$ cat src/rtl/alu_decode_stage.sv
// alu_decode_stage: MIPS decode stage in front of the 32-bit ALU.
// Decodes R-type ALU/shift ops and LUI into an ALU operand pair, opcode and
// writeback control, then registers the bundle behind a valid/ready handshake.
// A 2-entry buffer (output register + skid register) gives full throughput
// while in_ready depends only on registered state.
// Optional feature: define ALU_IMM_EN to decode the I-type ALU immediates
// (ADDI/ADDIU/SLTI/SLTIU/ANDI/ORI/XORI); otherwise those opcodes are illegal.
module alu_decode_stage #(
  parameter int unsigned DATA_W = 32,
  parameter int unsigned REG_AW = 5
) (
  input  logic              clk,
  input  logic              rst,
  input  logic              in_valid,
  output logic              in_ready,
  input  logic [DATA_W-1:0] instr,
  input  logic [DATA_W-1:0] rs_data,
  input  logic [DATA_W-1:0] rt_data,
  output logic              out_valid,
  input  logic              out_ready,
  output logic [DATA_W-1:0] alu_a,
  output logic [DATA_W-1:0] alu_b,
  output logic [5:0]        alu_aluc,
  output logic [REG_AW-1:0] dest,
  output logic              wr_en,
  output logic              illegal
);

  typedef struct packed {
    logic [DATA_W-1:0] a;
    logic [DATA_W-1:0] b;
    logic [5:0]        aluc;
    logic [REG_AW-1:0] dest;
    logic              wr_en;
    logic              illegal;
  } bundle_t;

  localparam logic [5:0] ALUC_ADD = 6'b100000;
  localparam logic [5:0] OP_RTYPE = 6'b000000;
  localparam logic [5:0] OP_LUI   = 6'b001111;

  logic [5:0]        opcode;
  logic [5:0]        funct;
  logic [REG_AW-1:0] rt_f;
  logic [REG_AW-1:0] rd_f;
  logic [4:0]        shamt;
  logic [15:0]       imm16;
  logic [4:0]        unused_rs_field;

  assign opcode          = instr[31:26];
  assign funct           = instr[5:0];
  assign rt_f            = instr[20:16];
  assign rd_f            = instr[15:11];
  assign shamt           = instr[10:6];
  assign imm16           = instr[15:0];
  // rs operand arrives pre-read as rs_data; the address field itself is not needed.
  assign unused_rs_field = instr[25:21];

  bundle_t dec;
  bundle_t out_q, out_d;
  bundle_t skid_q, skid_d;
  logic    out_valid_q, out_valid_d;
  logic    skid_valid_q, skid_valid_d;

  // Decode the incoming word; anything unrecognised becomes the illegal bundle.
  always_comb begin
    dec         = '0;
    dec.aluc    = ALUC_ADD;
    dec.illegal = 1'b1;
    case (opcode)
      OP_RTYPE: begin
        case (funct)
          6'b100000, 6'b100001, 6'b100010, 6'b100011,
          6'b100100, 6'b100101, 6'b100110, 6'b100111,
          6'b101010, 6'b101011: begin
            dec.illegal = 1'b0;
            dec.aluc    = funct;
            dec.a       = rs_data;
            dec.b       = rt_data;
            dec.dest    = rd_f;
          end
          6'b000000, 6'b000010, 6'b000011: begin
            dec.illegal = 1'b0;
            dec.aluc    = funct;
            dec.a       = rt_data;
            dec.b       = {{(DATA_W-5){1'b0}}, shamt};
            dec.dest    = rd_f;
          end
          6'b000100, 6'b000110, 6'b000111: begin
            dec.illegal = 1'b0;
            dec.aluc    = funct;
            dec.a       = rs_data;
            dec.b       = rt_data;
            dec.dest    = rd_f;
          end
          default: ;
        endcase
      end
      OP_LUI: begin
        dec.illegal = 1'b0;
        dec.aluc    = OP_LUI;
        dec.a       = {{(DATA_W-16){1'b0}}, imm16};
        dec.b       = '0;
        dec.dest    = rt_f;
      end
`ifdef ALU_IMM_EN
      6'b001000, 6'b001001, 6'b001010, 6'b001011,
      6'b001100, 6'b001101, 6'b001110: begin
        dec.illegal = 1'b0;
        dec.a       = rs_data;
        dec.dest    = rt_f;
        // opcode[2] separates the logical ops (zero-extend) from arithmetic/compare (sign-extend).
        dec.b       = opcode[2] ? {{(DATA_W-16){1'b0}}, imm16}
                                : {{(DATA_W-16){imm16[15]}}, imm16};
        case (opcode[2:0])
          3'd0:    dec.aluc = 6'b100000;
          3'd1:    dec.aluc = 6'b100001;
          3'd2:    dec.aluc = 6'b101010;
          3'd3:    dec.aluc = 6'b101011;
          3'd4:    dec.aluc = 6'b100100;
          3'd5:    dec.aluc = 6'b100101;
          3'd6:    dec.aluc = 6'b100110;
          default: dec.aluc = ALUC_ADD;
        endcase
      end
`endif
      default: ;
    endcase
    dec.wr_en = ~dec.illegal & (dec.dest != '0);
  end

  // Ready depends only on skid occupancy (and is held low in reset).
  assign in_ready = ~skid_valid_q & ~rst;

  // Next-state for the output/skid pair; skid only fills while the output stalls.
  always_comb begin
    out_d        = out_q;
    out_valid_d  = out_valid_q;
    skid_d       = skid_q;
    skid_valid_d = skid_valid_q;
    if (!out_valid_q || out_ready) begin
      if (skid_valid_q) begin
        out_d        = skid_q;
        out_valid_d  = 1'b1;
        skid_valid_d = 1'b0;
      end else if (in_valid) begin
        out_d       = dec;
        out_valid_d = 1'b1;
      end else begin
        out_valid_d = 1'b0;
      end
    end else if (in_valid && !skid_valid_q) begin
      skid_d       = dec;
      skid_valid_d = 1'b1;
    end
  end

  // State registers; reset clears both entries and all output fields.
  always_ff @(posedge clk or posedge rst) begin
    if (rst) begin
      out_q        <= '0;
      out_valid_q  <= 1'b0;
      skid_q       <= '0;
      skid_valid_q <= 1'b0;
    end else begin
      out_q        <= out_d;
      out_valid_q  <= out_valid_d;
      skid_q       <= skid_d;
      skid_valid_q <= skid_valid_d;
    end
  end

  assign out_valid = out_valid_q;
  assign alu_a     = out_q.a;
  assign alu_b     = out_q.b;
  assign alu_aluc  = out_q.aluc;
  assign dest      = out_q.dest;
  assign wr_en     = out_q.wr_en;
  assign illegal   = out_q.illegal;

endmodule
$ cat config.mk
export PLATFORM = asap7
export DESIGN_NAME = alu_decode_stage
export DESIGN_NICKNAME = d
export VERILOG_FILES = /design/src/rtl/alu_decode_stage.sv
export SDC_FILE = /design/constraint.sdc
export NUM_CORES = 1
export LEC_CHECK = 0
export ABC_CLOCK_PERIOD_IN_PS = 456
export BUFFER_PORTS_ARGS = -buffer_cell BUFx4_ASAP7_75t_R
export CORE_AREA = 1 1 19.3 17.7
export CORNER = BC
export CTS_CLUSTER_SIZE = 30
export DETAILED_ROUTE_END_ITERATION = 12
export DIE_AREA = 0 0 20.3 18.7
export GPL_ROUTABILITY_DRIVEN = 0
export HOLD_SLACK_MARGIN = 5.0
export PLACE_DENSITY = 0.66
export SETUP_SLACK_MARGIN = 2.0
export SYNTH_ARGS = -nofsm -noshare
export SYNTH_HDL_FRONTEND = slang
export SYNTH_SLANG_ARGS = --single-unit
$ cat constraint.sdc
# times in ps, capacitances in fF
create_clock -name clk -period 456 [get_ports clk]
set_clock_uncertainty 5 [all_clocks]
set_input_delay 45.6 -clock clk [delete_from_list [all_inputs] [get_ports clk]]
set_output_delay 45.6 -clock clk [all_outputs]
set_load 5 [all_outputs]
==> impl_metrics.xml, run 1 <==
<?xml version="1.0" encoding="UTF-8"?>
<metrics>
  <group name="clocking">
    <metric name="max-clock-path-buffers" unit="">2</metric>
    <metric name="insertion_delay" unit="ps">63</metric>
    <metric name="cts_tree" unit="">built</metric>
    <metric name="cts-buffers-inserted" unit="">17</metric>
    <metric name="postCtsSetupBuffers" unit="">0</metric>
    <metric name="cts_htree_levels" unit="">4</metric>
    <metric name="tritoncts_num_sinks" unit="">154</metric>
    <metric name="clk_pin_slew_worst_setup_hold_paths" unit="ps">12</metric>
    <metric name="root_buffer" unit="">BUFx4</metric>
  </group>
  <group name="flow_run">
    <metric name="cap_violations" unit="">0</metric>
  </group>
  <group name="routing">
    <metric name="drc" unit="">0</metric>
    <metric name="number_of_vias_per_cell_after_detailed_routing" unit="">7.30</metric>
    <metric name="antenna_left" unit="">0</metric>
    <metric name="drt_iter0_markers" unit="">219</metric>
    <metric name="postRouteWirelength" unit="mm">3.05</metric>
    <metric name="post_drt_wl_per_cell" unit="um">2.34</metric>
    <metric name="detailroute.via_count" unit="">9477</metric>
    <metric name="detailedRoute.firstPassIterationCount" unit="">4</metric>
  </group>
  <group name="layout">
    <metric name="stdcell_count" unit="">1299</metric>
    <metric name="most-common-layout-cells" unit="">BUFx4 (173), DFFASRHQNx1 (154), TIEHIx1 (154), INVx1 (122), OA21x2 (72)</metric>
    <metric name="finalNetCount" unit="">1265</metric>
    <metric name="final.fill_count" unit="">1638</metric>
    <metric name="final_layout_size_suffix_gt1_frac" unit="">0.327</metric>
    <metric name="antenna_cells_inserted" unit="">0</metric>
    <metric name="syn_to_final_growth" unit="%">25.1</metric>
    <metric name="final_common_cell" unit="">BUFx4</metric>
  </group>
  <group name="synth">
    <metric name="yosysUniqueCellTypes" unit="">34</metric>
    <metric name="synth.ff_latch_count" unit="">154</metric>
    <metric name="synth.avg_cell_area" unit="um2">0.144</metric>
    <metric name="seq_area_frac_synth" unit="">0.478</metric>
    <metric name="yosys_warnings" unit="">1</metric>
    <metric name="postSynthCellCount" unit="">850</metric>
    <metric name="post_synth_instance_area" unit="um2">122</metric>
    <metric name="synthFlopType" unit="">DFFASRHQNx1</metric>
    <metric name="async_reset_ff_frac" unit="">1.00</metric>
  </group>
  <group name="setup_path">
    <metric name="critPathSlowestCell" unit="">DFFASRHQNx1</metric>
    <metric name="timing.critical_path.slowest_cell_delay" unit="ps">93</metric>
    <metric name="crit_required" unit="ps">498</metric>
    <metric name="path_cells" unit="">INVx1 &gt; OR4x2 &gt; BUFx3 &gt; NAND2x1 &gt; OA21x2</metric>
    <metric name="crit_fanout" unit="">45</metric>
    <metric name="critPathKind" unit="">flop to flop</metric>
    <metric name="crit_buf_inv" unit="">2</metric>
    <metric name="worstSetupStartpointType" unit="">flop</metric>
    <metric name="kind_of_end_point_of_the_critical_path" unit="">flop</metric>
    <metric name="cp_top_family" unit="">flip-flops</metric>
    <metric name="crit_arrival" unit="ps">350</metric>
  </group>
  <group name="power">
    <metric name="power_report.internal_total" unit="W">0.000974</metric>
    <metric name="swShare" unit="">0.340</metric>
    <metric name="pleak" unit="nW">74.7</metric>
    <metric name="worst_ir_drop_vdd" unit="uV">3610</metric>
    <metric name="seqPwrFrac" unit="">0.370</metric>
    <metric name="proportion_of_power_drawn_by_the_clock_network" unit="">0.318</metric>
    <metric name="p_switching" unit="W">0.000501</metric>
    <metric name="power-per-cell-area" unit="nW/um2">9660</metric>
    <metric name="power_frac_comb" unit="">0.312</metric>
    <metric name="p_total" unit="W">0.00148</metric>
  </group>
  <group name="place">
    <metric name="io_buffers" unit="">172</metric>
    <metric name="hpwl" unit="mm">2.07</metric>
    <metric name="place_ws" unit="ps">166</metric>
    <metric name="placed_cells" unit="">1229</metric>
  </group>
  <group name="grt">
    <metric name="grt_pass1_vias" unit="">8373</metric>
    <metric name="grt_max_degree" unit="">102</metric>
    <metric name="grt_usage" unit="">0.0960</metric>
    <metric name="grt_first_pass_wirelength" unit="mm">4.57</metric>
    <metric name="global_route.overflow_total" unit="">0</metric>
  </group>
  <group name="die">
    <metric name="die_y" unit="um">18.7</metric>
    <metric name="floorplan.initialDensity" unit="">0.406</metric>
    <metric name="core_area" unit="um2">301</metric>
    <metric name="fp.dieW" unit="um">20.3</metric>
    <metric name="die_area" unit="um2">380</metric>
    <metric name="num_io_pins" unit="">179</metric>
    <metric name="std_cell_rows" unit="">61</metric>
  </group>
  <group name="outcome">
    <metric name="status" unit="">complete, no violations</metric>
  </group>
  <group name="timing">
    <metric name="slew_violations" unit="">0</metric>
    <metric name="setup-violations-final" unit="">0</metric>
    <metric name="layout_min_cycle_time" unit="ps">308</metric>
    <metric name="rsz_0062_raised_after_global_routing" unit="">false</metric>
    <metric name="finalWorstSetupSlack" unit="ps">148</metric>
    <metric name="layout_worst_path_cycle_share" unit="">0.676</metric>
    <metric name="total_negative_setup_slack" unit="ps">0</metric>
    <metric name="final_hold_viol_count" unit="">0</metric>
    <metric name="worstMarginPinSlew" unit="ps">214</metric>
    <metric name="fmaxAchievable" unit="GHz">3.24</metric>
    <metric name="slew_headroom" unit="">0.332</metric>
  </group>
  <group name="worst_hold_path">
    <metric name="worst_hold_path_type" unit="">input port to flop</metric>
  </group>
</metrics>
worst reg2reg max path, delay by kind of cell (launching register included):
| family | cells | stage delay (ps) |
|---|---|---|
| simple gates | 2 | 105 |
| compound gates | 1 | 18 |
| buf+inv | 2 | 71 |
| flops | 1 | 93 |
layout make-up:
class / count / area [um2] / share of cell area
timing repair buffer: 222 / 21.9 / 0.143
clock buffer: 22 / 4.16 / 0.0272
inverter: 124 / 5.47 / 0.0358
sequential: 154 / 58.4 / 0.382
tie: 155 / 6.78 / 0.0444
clock inverter: 9 / 0.773 / 0.00506
tap: 122 / 3.56 / 0.0233
multi-input combinational: 491 / 51.7 / 0.339
Yosys cell counts (17+ instances only):
| cell | n | area [um2] |
|---|---|---|
| AOI221x1 | 17 | 3.47 |
| INVx1 | 123 | 5.38 |
| OA21x2 | 72 | 7.35 |
| AND4x1 | 57 | 5.82 |
| AO21x1 | 45 | 3.94 |
| BUFx2 | 66 | 4.81 |
| NAND2x1 | 28 | 2.45 |
| DFFASRHQNx1 | 154 | 58.4 |
| OR3x1 | 31 | 2.71 |
| AND2x2 | 21 | 1.84 |
| AOI21x1 | 50 | 5.83 |
| NOR2x1 | 31 | 2.71 |
| AO32x1 | 31 | 3.62 |
| AND3x1 | 45 | 3.94 |
registers in the layout, indices dropped and copies added (netlist names):
name	flops
alu_a	32
skid_q	76
dest	5
out_valid	1
alu_b	32
wr_en	1
alu_aluc	5
skid_valid_q	1
illegal	1
metrics by stage:
step,util,hold slack (ps),cell area [um2]
floorplan,-,31.9,129
global placement,0.481,33.2,145
detailed placement,0.481,33.6,145
CTS,0.503,5.05,151
global route,0.508,5.06,153
finish,0.508,7.38,153
cells by family after synthesis:
kind of cell	Yosys count	synth area share
AOI/OAI and AO/OA	270	0.256
and+or+nand+nor	221	0.167
buffers and inverters	203	0.0983
DFF	154	0.478
other	2	0.000717
worst paths after layout:
check / start / depth (start not counted) / slack, ps / end
setup reg to reg: skid_valid_q$_DFFE_PP0P_ / 5 / 148 / skid_q[74]$_DFFE_PP0P_
hold / removal: rt_data[5] / 3 / 7 / skid_q[18]$_DFFE_PP0P_
max in group asynchronous: rst / 5 / 292 / skid_q[53]$_DFFE_PP0P_
hold reg to reg: dest[1]$_DFFE_PP0P_ / 1 / 34 / dest[1]$_DFFE_PP0P_
setup / recovery: skid_valid_q$_DFFE_PP0P_ / 5 / 148 / skid_q[74]$_DFFE_PP0P_
min in group asynchronous: rst / 3 / 18 / skid_q[37]$_DFFE_PP0P_
power by group through the flow:
stage	registers, W	clock network, W	logic, W
3_5_place_dp	0.000555	0	0.000454
5_1_grt	0.000550	0.000490	0.000480
6_report	0.000546	0.000469	0.000461
3_3_place_gp	0.000553	0	0.000452
4_1_cts	0.000546	0.000474	0.000460
2_1_floorplan	0.000549	0	0.000319
per-layer routing:
metal | up-vias | track usage | share of wire | wire length [um]
M1 | 3443 | - | - | -
M2 | 5252 | 0.238 | 0.39 | 1180
M3 | 652 | 0.171 | 0.45 | 1370
M4 | 130 | 0.0330 | 0.11 | 323
M5 | 0 | 0.0340 | 0.054 | 164
M6 | 0 | 0 | 0 | 0
M7 | - | 0 | 0 | 0
timing repair:
item,4_1_cts,5_1_grt
hold endpoints to repair,34,16
hold buffers,22,16
gates resized for setup,0,0
(Power assumes the default switching activity.)
==> run 2: changes to the inputs <==
ABC_CLOCK_PERIOD_IN_PS = 275   (was 456)
clock period = 275 ps   (was 456 ps; I/O delays follow)
==> run 2 against run 1 <==
  * Die area unchanged
  * Routed wire length is 4.1% higher
  * Non-clock buffer count up 134
  * Final cell count rose by 10%
  * Sequential power grew 66%
  * Register-to-register slack worse by 95 ps
  * Sequential share of layout area fell by 2.4 points
  * Cell area rose by 6.6%
  * First-iteration DRC count grew 30%
  * Largest cell class unchanged
  * Highest routed layer unchanged
==> impl_metrics.xml, run 2 (synthesis gave the netlist of run 1 again) <==
<?xml version="1.0" encoding="UTF-8"?>
<metrics>
  <group name="outcome">
    <metric name="status" unit="">complete, no violations</metric>
  </group>
  <group name="timing">
    <metric name="rsz_0062_raised_after_global_routing" unit="">false</metric>
    <metric name="final_hold_viol_count" unit="">0</metric>
    <metric name="slew_headroom" unit="">0.213</metric>
    <metric name="fmaxAchievable" unit="GHz">4.49</metric>
    <metric name="layout_worst_path_cycle_share" unit="">0.810</metric>
    <metric name="worstMarginPinSlew" unit="ps">252</metric>
    <metric name="setup-violations-final" unit="">0</metric>
    <metric name="layout_min_cycle_time" unit="ps">223</metric>
    <metric name="total_negative_setup_slack" unit="ps">0</metric>
    <metric name="slew_violations" unit="">0</metric>
  </group>
  <group name="clocking">
    <metric name="post_cts_resized" unit="">0</metric>
    <metric name="root_buffer" unit="">BUFx4</metric>
    <metric name="cts_htree_levels" unit="">4</metric>
    <metric name="tritoncts_num_sinks" unit="">154</metric>
    <metric name="cts-hold-fix-buffers" unit="">152</metric>
    <metric name="cts-buffers-inserted" unit="">17</metric>
    <metric name="clk_pin_slew_worst_setup_hold_paths" unit="ps">12</metric>
    <metric name="insertion_delay" unit="ps">62</metric>
    <metric name="cts_tree" unit="">built</metric>
    <metric name="postCtsSetupBuffers" unit="">0</metric>
    <metric name="max-clock-path-buffers" unit="">2</metric>
  </group>
  <group name="power">
    <metric name="worst_ir_drop_vdd" unit="uV">5320</metric>
    <metric name="power-per-cell-area" unit="nW/um2">15200</metric>
    <metric name="pleak" unit="nW">82.1</metric>
  </group>
  <group name="layout">
    <metric name="final_common_cell" unit="">BUFx4</metric>
    <metric name="max_flop_register" unit="">skid_q</metric>
    <metric name="finalNetCount" unit="">1399</metric>
    <metric name="antenna_cells_inserted" unit="">0</metric>
    <metric name="design_area" unit="um2">163</metric>
    <metric name="syn_to_final_growth" unit="%">33.3</metric>
    <metric name="final_layout_size_suffix_gt1_frac" unit="">0.396</metric>
    <metric name="max_reg_flops" unit="">76</metric>
    <metric name="most-common-layout-cells" unit="">BUFx4 (173), BUFx2 (157), DFFASRHQNx1 (154), TIEHIx1 (154), INVx1 (122)</metric>
  </group>
  <group name="die">
    <metric name="die_area" unit="um2">380</metric>
    <metric name="fp.dieW" unit="um">20.3</metric>
    <metric name="std_cell_rows" unit="">61</metric>
    <metric name="num_io_pins" unit="">179</metric>
    <metric name="core_area" unit="um2">301</metric>
    <metric name="floorplan.initialDensity" unit="">0.406</metric>
    <metric name="die_y" unit="um">18.7</metric>
  </group>
  <group name="setup_path">
    <metric name="cp_top_family" unit="">buffers and inverters</metric>
    <metric name="worstSetupStartpointType" unit="">flop</metric>
    <metric name="crit_arrival" unit="ps">274</metric>
    <metric name="timing.critical_path.slowest_cell_delay" unit="ps">49</metric>
    <metric name="crit_required" unit="ps">327</metric>
    <metric name="kind_of_end_point_of_the_critical_path" unit="">flop</metric>
    <metric name="cpMostUsedCell" unit="">BUFx3</metric>
    <metric name="crit_fanout" unit="">21</metric>
    <metric name="critPathSlowestCell" unit="">DFFASRHQNx1</metric>
    <metric name="critPathKind" unit="">flop to flop</metric>
    <metric name="path_cells" unit="">BUFx3 &gt; AO21x2 &gt; BUFx3 &gt; OR3x1 &gt; OA21x2</metric>
    <metric name="crit_buf_inv" unit="">2</metric>
  </group>
  <group name="routing">
    <metric name="detailedRoute.firstPassIterationCount" unit="">4</metric>
    <metric name="post_drt_wl_per_cell" unit="um">2.21</metric>
    <metric name="number_of_vias_per_cell_after_detailed_routing" unit="">7.15</metric>
    <metric name="drt_iter0_markers" unit="">285</metric>
    <metric name="antenna_left" unit="">0</metric>
    <metric name="detailroute.via_count" unit="">10252</metric>
    <metric name="drc" unit="">0</metric>
    <metric name="postRouteWirelength" unit="mm">3.17</metric>
  </group>
  <group name="grt">
    <metric name="grt_first_pass_wirelength" unit="mm">4.87</metric>
    <metric name="global_route.overflow_total" unit="">0</metric>
    <metric name="grt_max_degree" unit="">116</metric>
    <metric name="grt_pass1_vias" unit="">9075</metric>
    <metric name="grt_usage" unit="">0.101</metric>
  </group>
  <group name="worst_hold_path">
    <metric name="worst_hold_path_type" unit="">input port to flop</metric>
  </group>
  <group name="place">
    <metric name="io_buffers" unit="">172</metric>
    <metric name="placed_cell_area" unit="um2">146</metric>
    <metric name="hpwl" unit="mm">2.14</metric>
  </group>
  <group name="flow_run">
    <metric name="cap_violations" unit="">0</metric>
  </group>
</metrics>
==> run 2: per-layer routing <==
| metal | vias to the layer above | track usage | wire (um) |
|---|---|---|---|
| M1 | 3712 | - | - |
| M2 | 5601 | 0.255 | 1220 |
| M3 | 808 | 0.185 | 1420 |
| M4 | 131 | 0.0256 | 360 |
| M5 | 0 | 0.0349 | 168 |
| M6 | 0 | 0 | 0 |
| M7 | - | 0 | 0 |
==> run 2: tightest hold or removal path, cell delays in order <==
cell and delay, ps:
BUFx2 11, BUFx4 17, AO32x1 15, OA21x2 16
==> run 2: worst paths after layout <==
| kind | from | endpoint | slack, ps | cells past startpoint |
|---|---|---|---|---|
| worst max-delay path | skid_valid_q$_DFFE_PP0P_ | alu_b[19]$_DFFE_PP0P_ | 52 | 5 |
| worst min-delay path | rs_data[29] | alu_a[29]$_DFFE_PP0P_ | 8 | 4 |
| worst max register to register | skid_valid_q$_DFFE_PP0P_ | alu_b[19]$_DFFE_PP0P_ | 52 | 5 |
| worst min register to register | dest[2]$_DFFE_PP0P_ | dest[2]$_DFFE_PP0P_ | 34 | 1 |
| max in group asynchronous | rst | alu_a[2]$_DFFE_PP0P_ | 163 | 5 |
| min in group asynchronous | rst | skid_q[37]$_DFFE_PP0P_ | 16 | 5 |
==> run 2: power breakdown <==
part	switching, W	internal [W]	total (W)
clock	0.000361	0.000407	0.000768
sequential	0.0000774	0.000826	0.000904
combinational	0.000425	0.000384	0.000808
total	0.000863	0.00162	0.00248
==> run 2: layout make-up <==
| cell class | instances | area (um2) |
|---|---|---|
| multi-input combinational | 491 | 51.7 |
| timing repair buffer | 356 | 31.8 |
| tie | 155 | 6.78 |
| clock inverter | 11 | 1.24 |
| tap | 122 | 3.56 |
| sequential | 154 | 58.4 |
| fill | 1591 | 138 |
| clock buffer | 21 | 3.82 |
| inverter | 124 | 5.47 |
==> run 2: through the flow <==
step | total power, W | util | setup slack (ps) | cells | hold WS, ps
6_report | 0.00248 | 0.541 | 52.3 | 1434 | 8.05
4_1_cts | 0.00249 | 0.541 | 55.7 | 1432 | 5.33
5_1_grt | 0.00256 | 0.541 | 47.4 | 1434 | 5.06
2_1_floorplan | 0.00144 | - | 2.79 | 1003 | 27.0
3_5_place_dp | 0.00168 | 0.487 | 52.9 | 1248 | 33.4
3_3_place_gp | 0.00168 | 0.487 | 53.6 | 1248 | 33.1
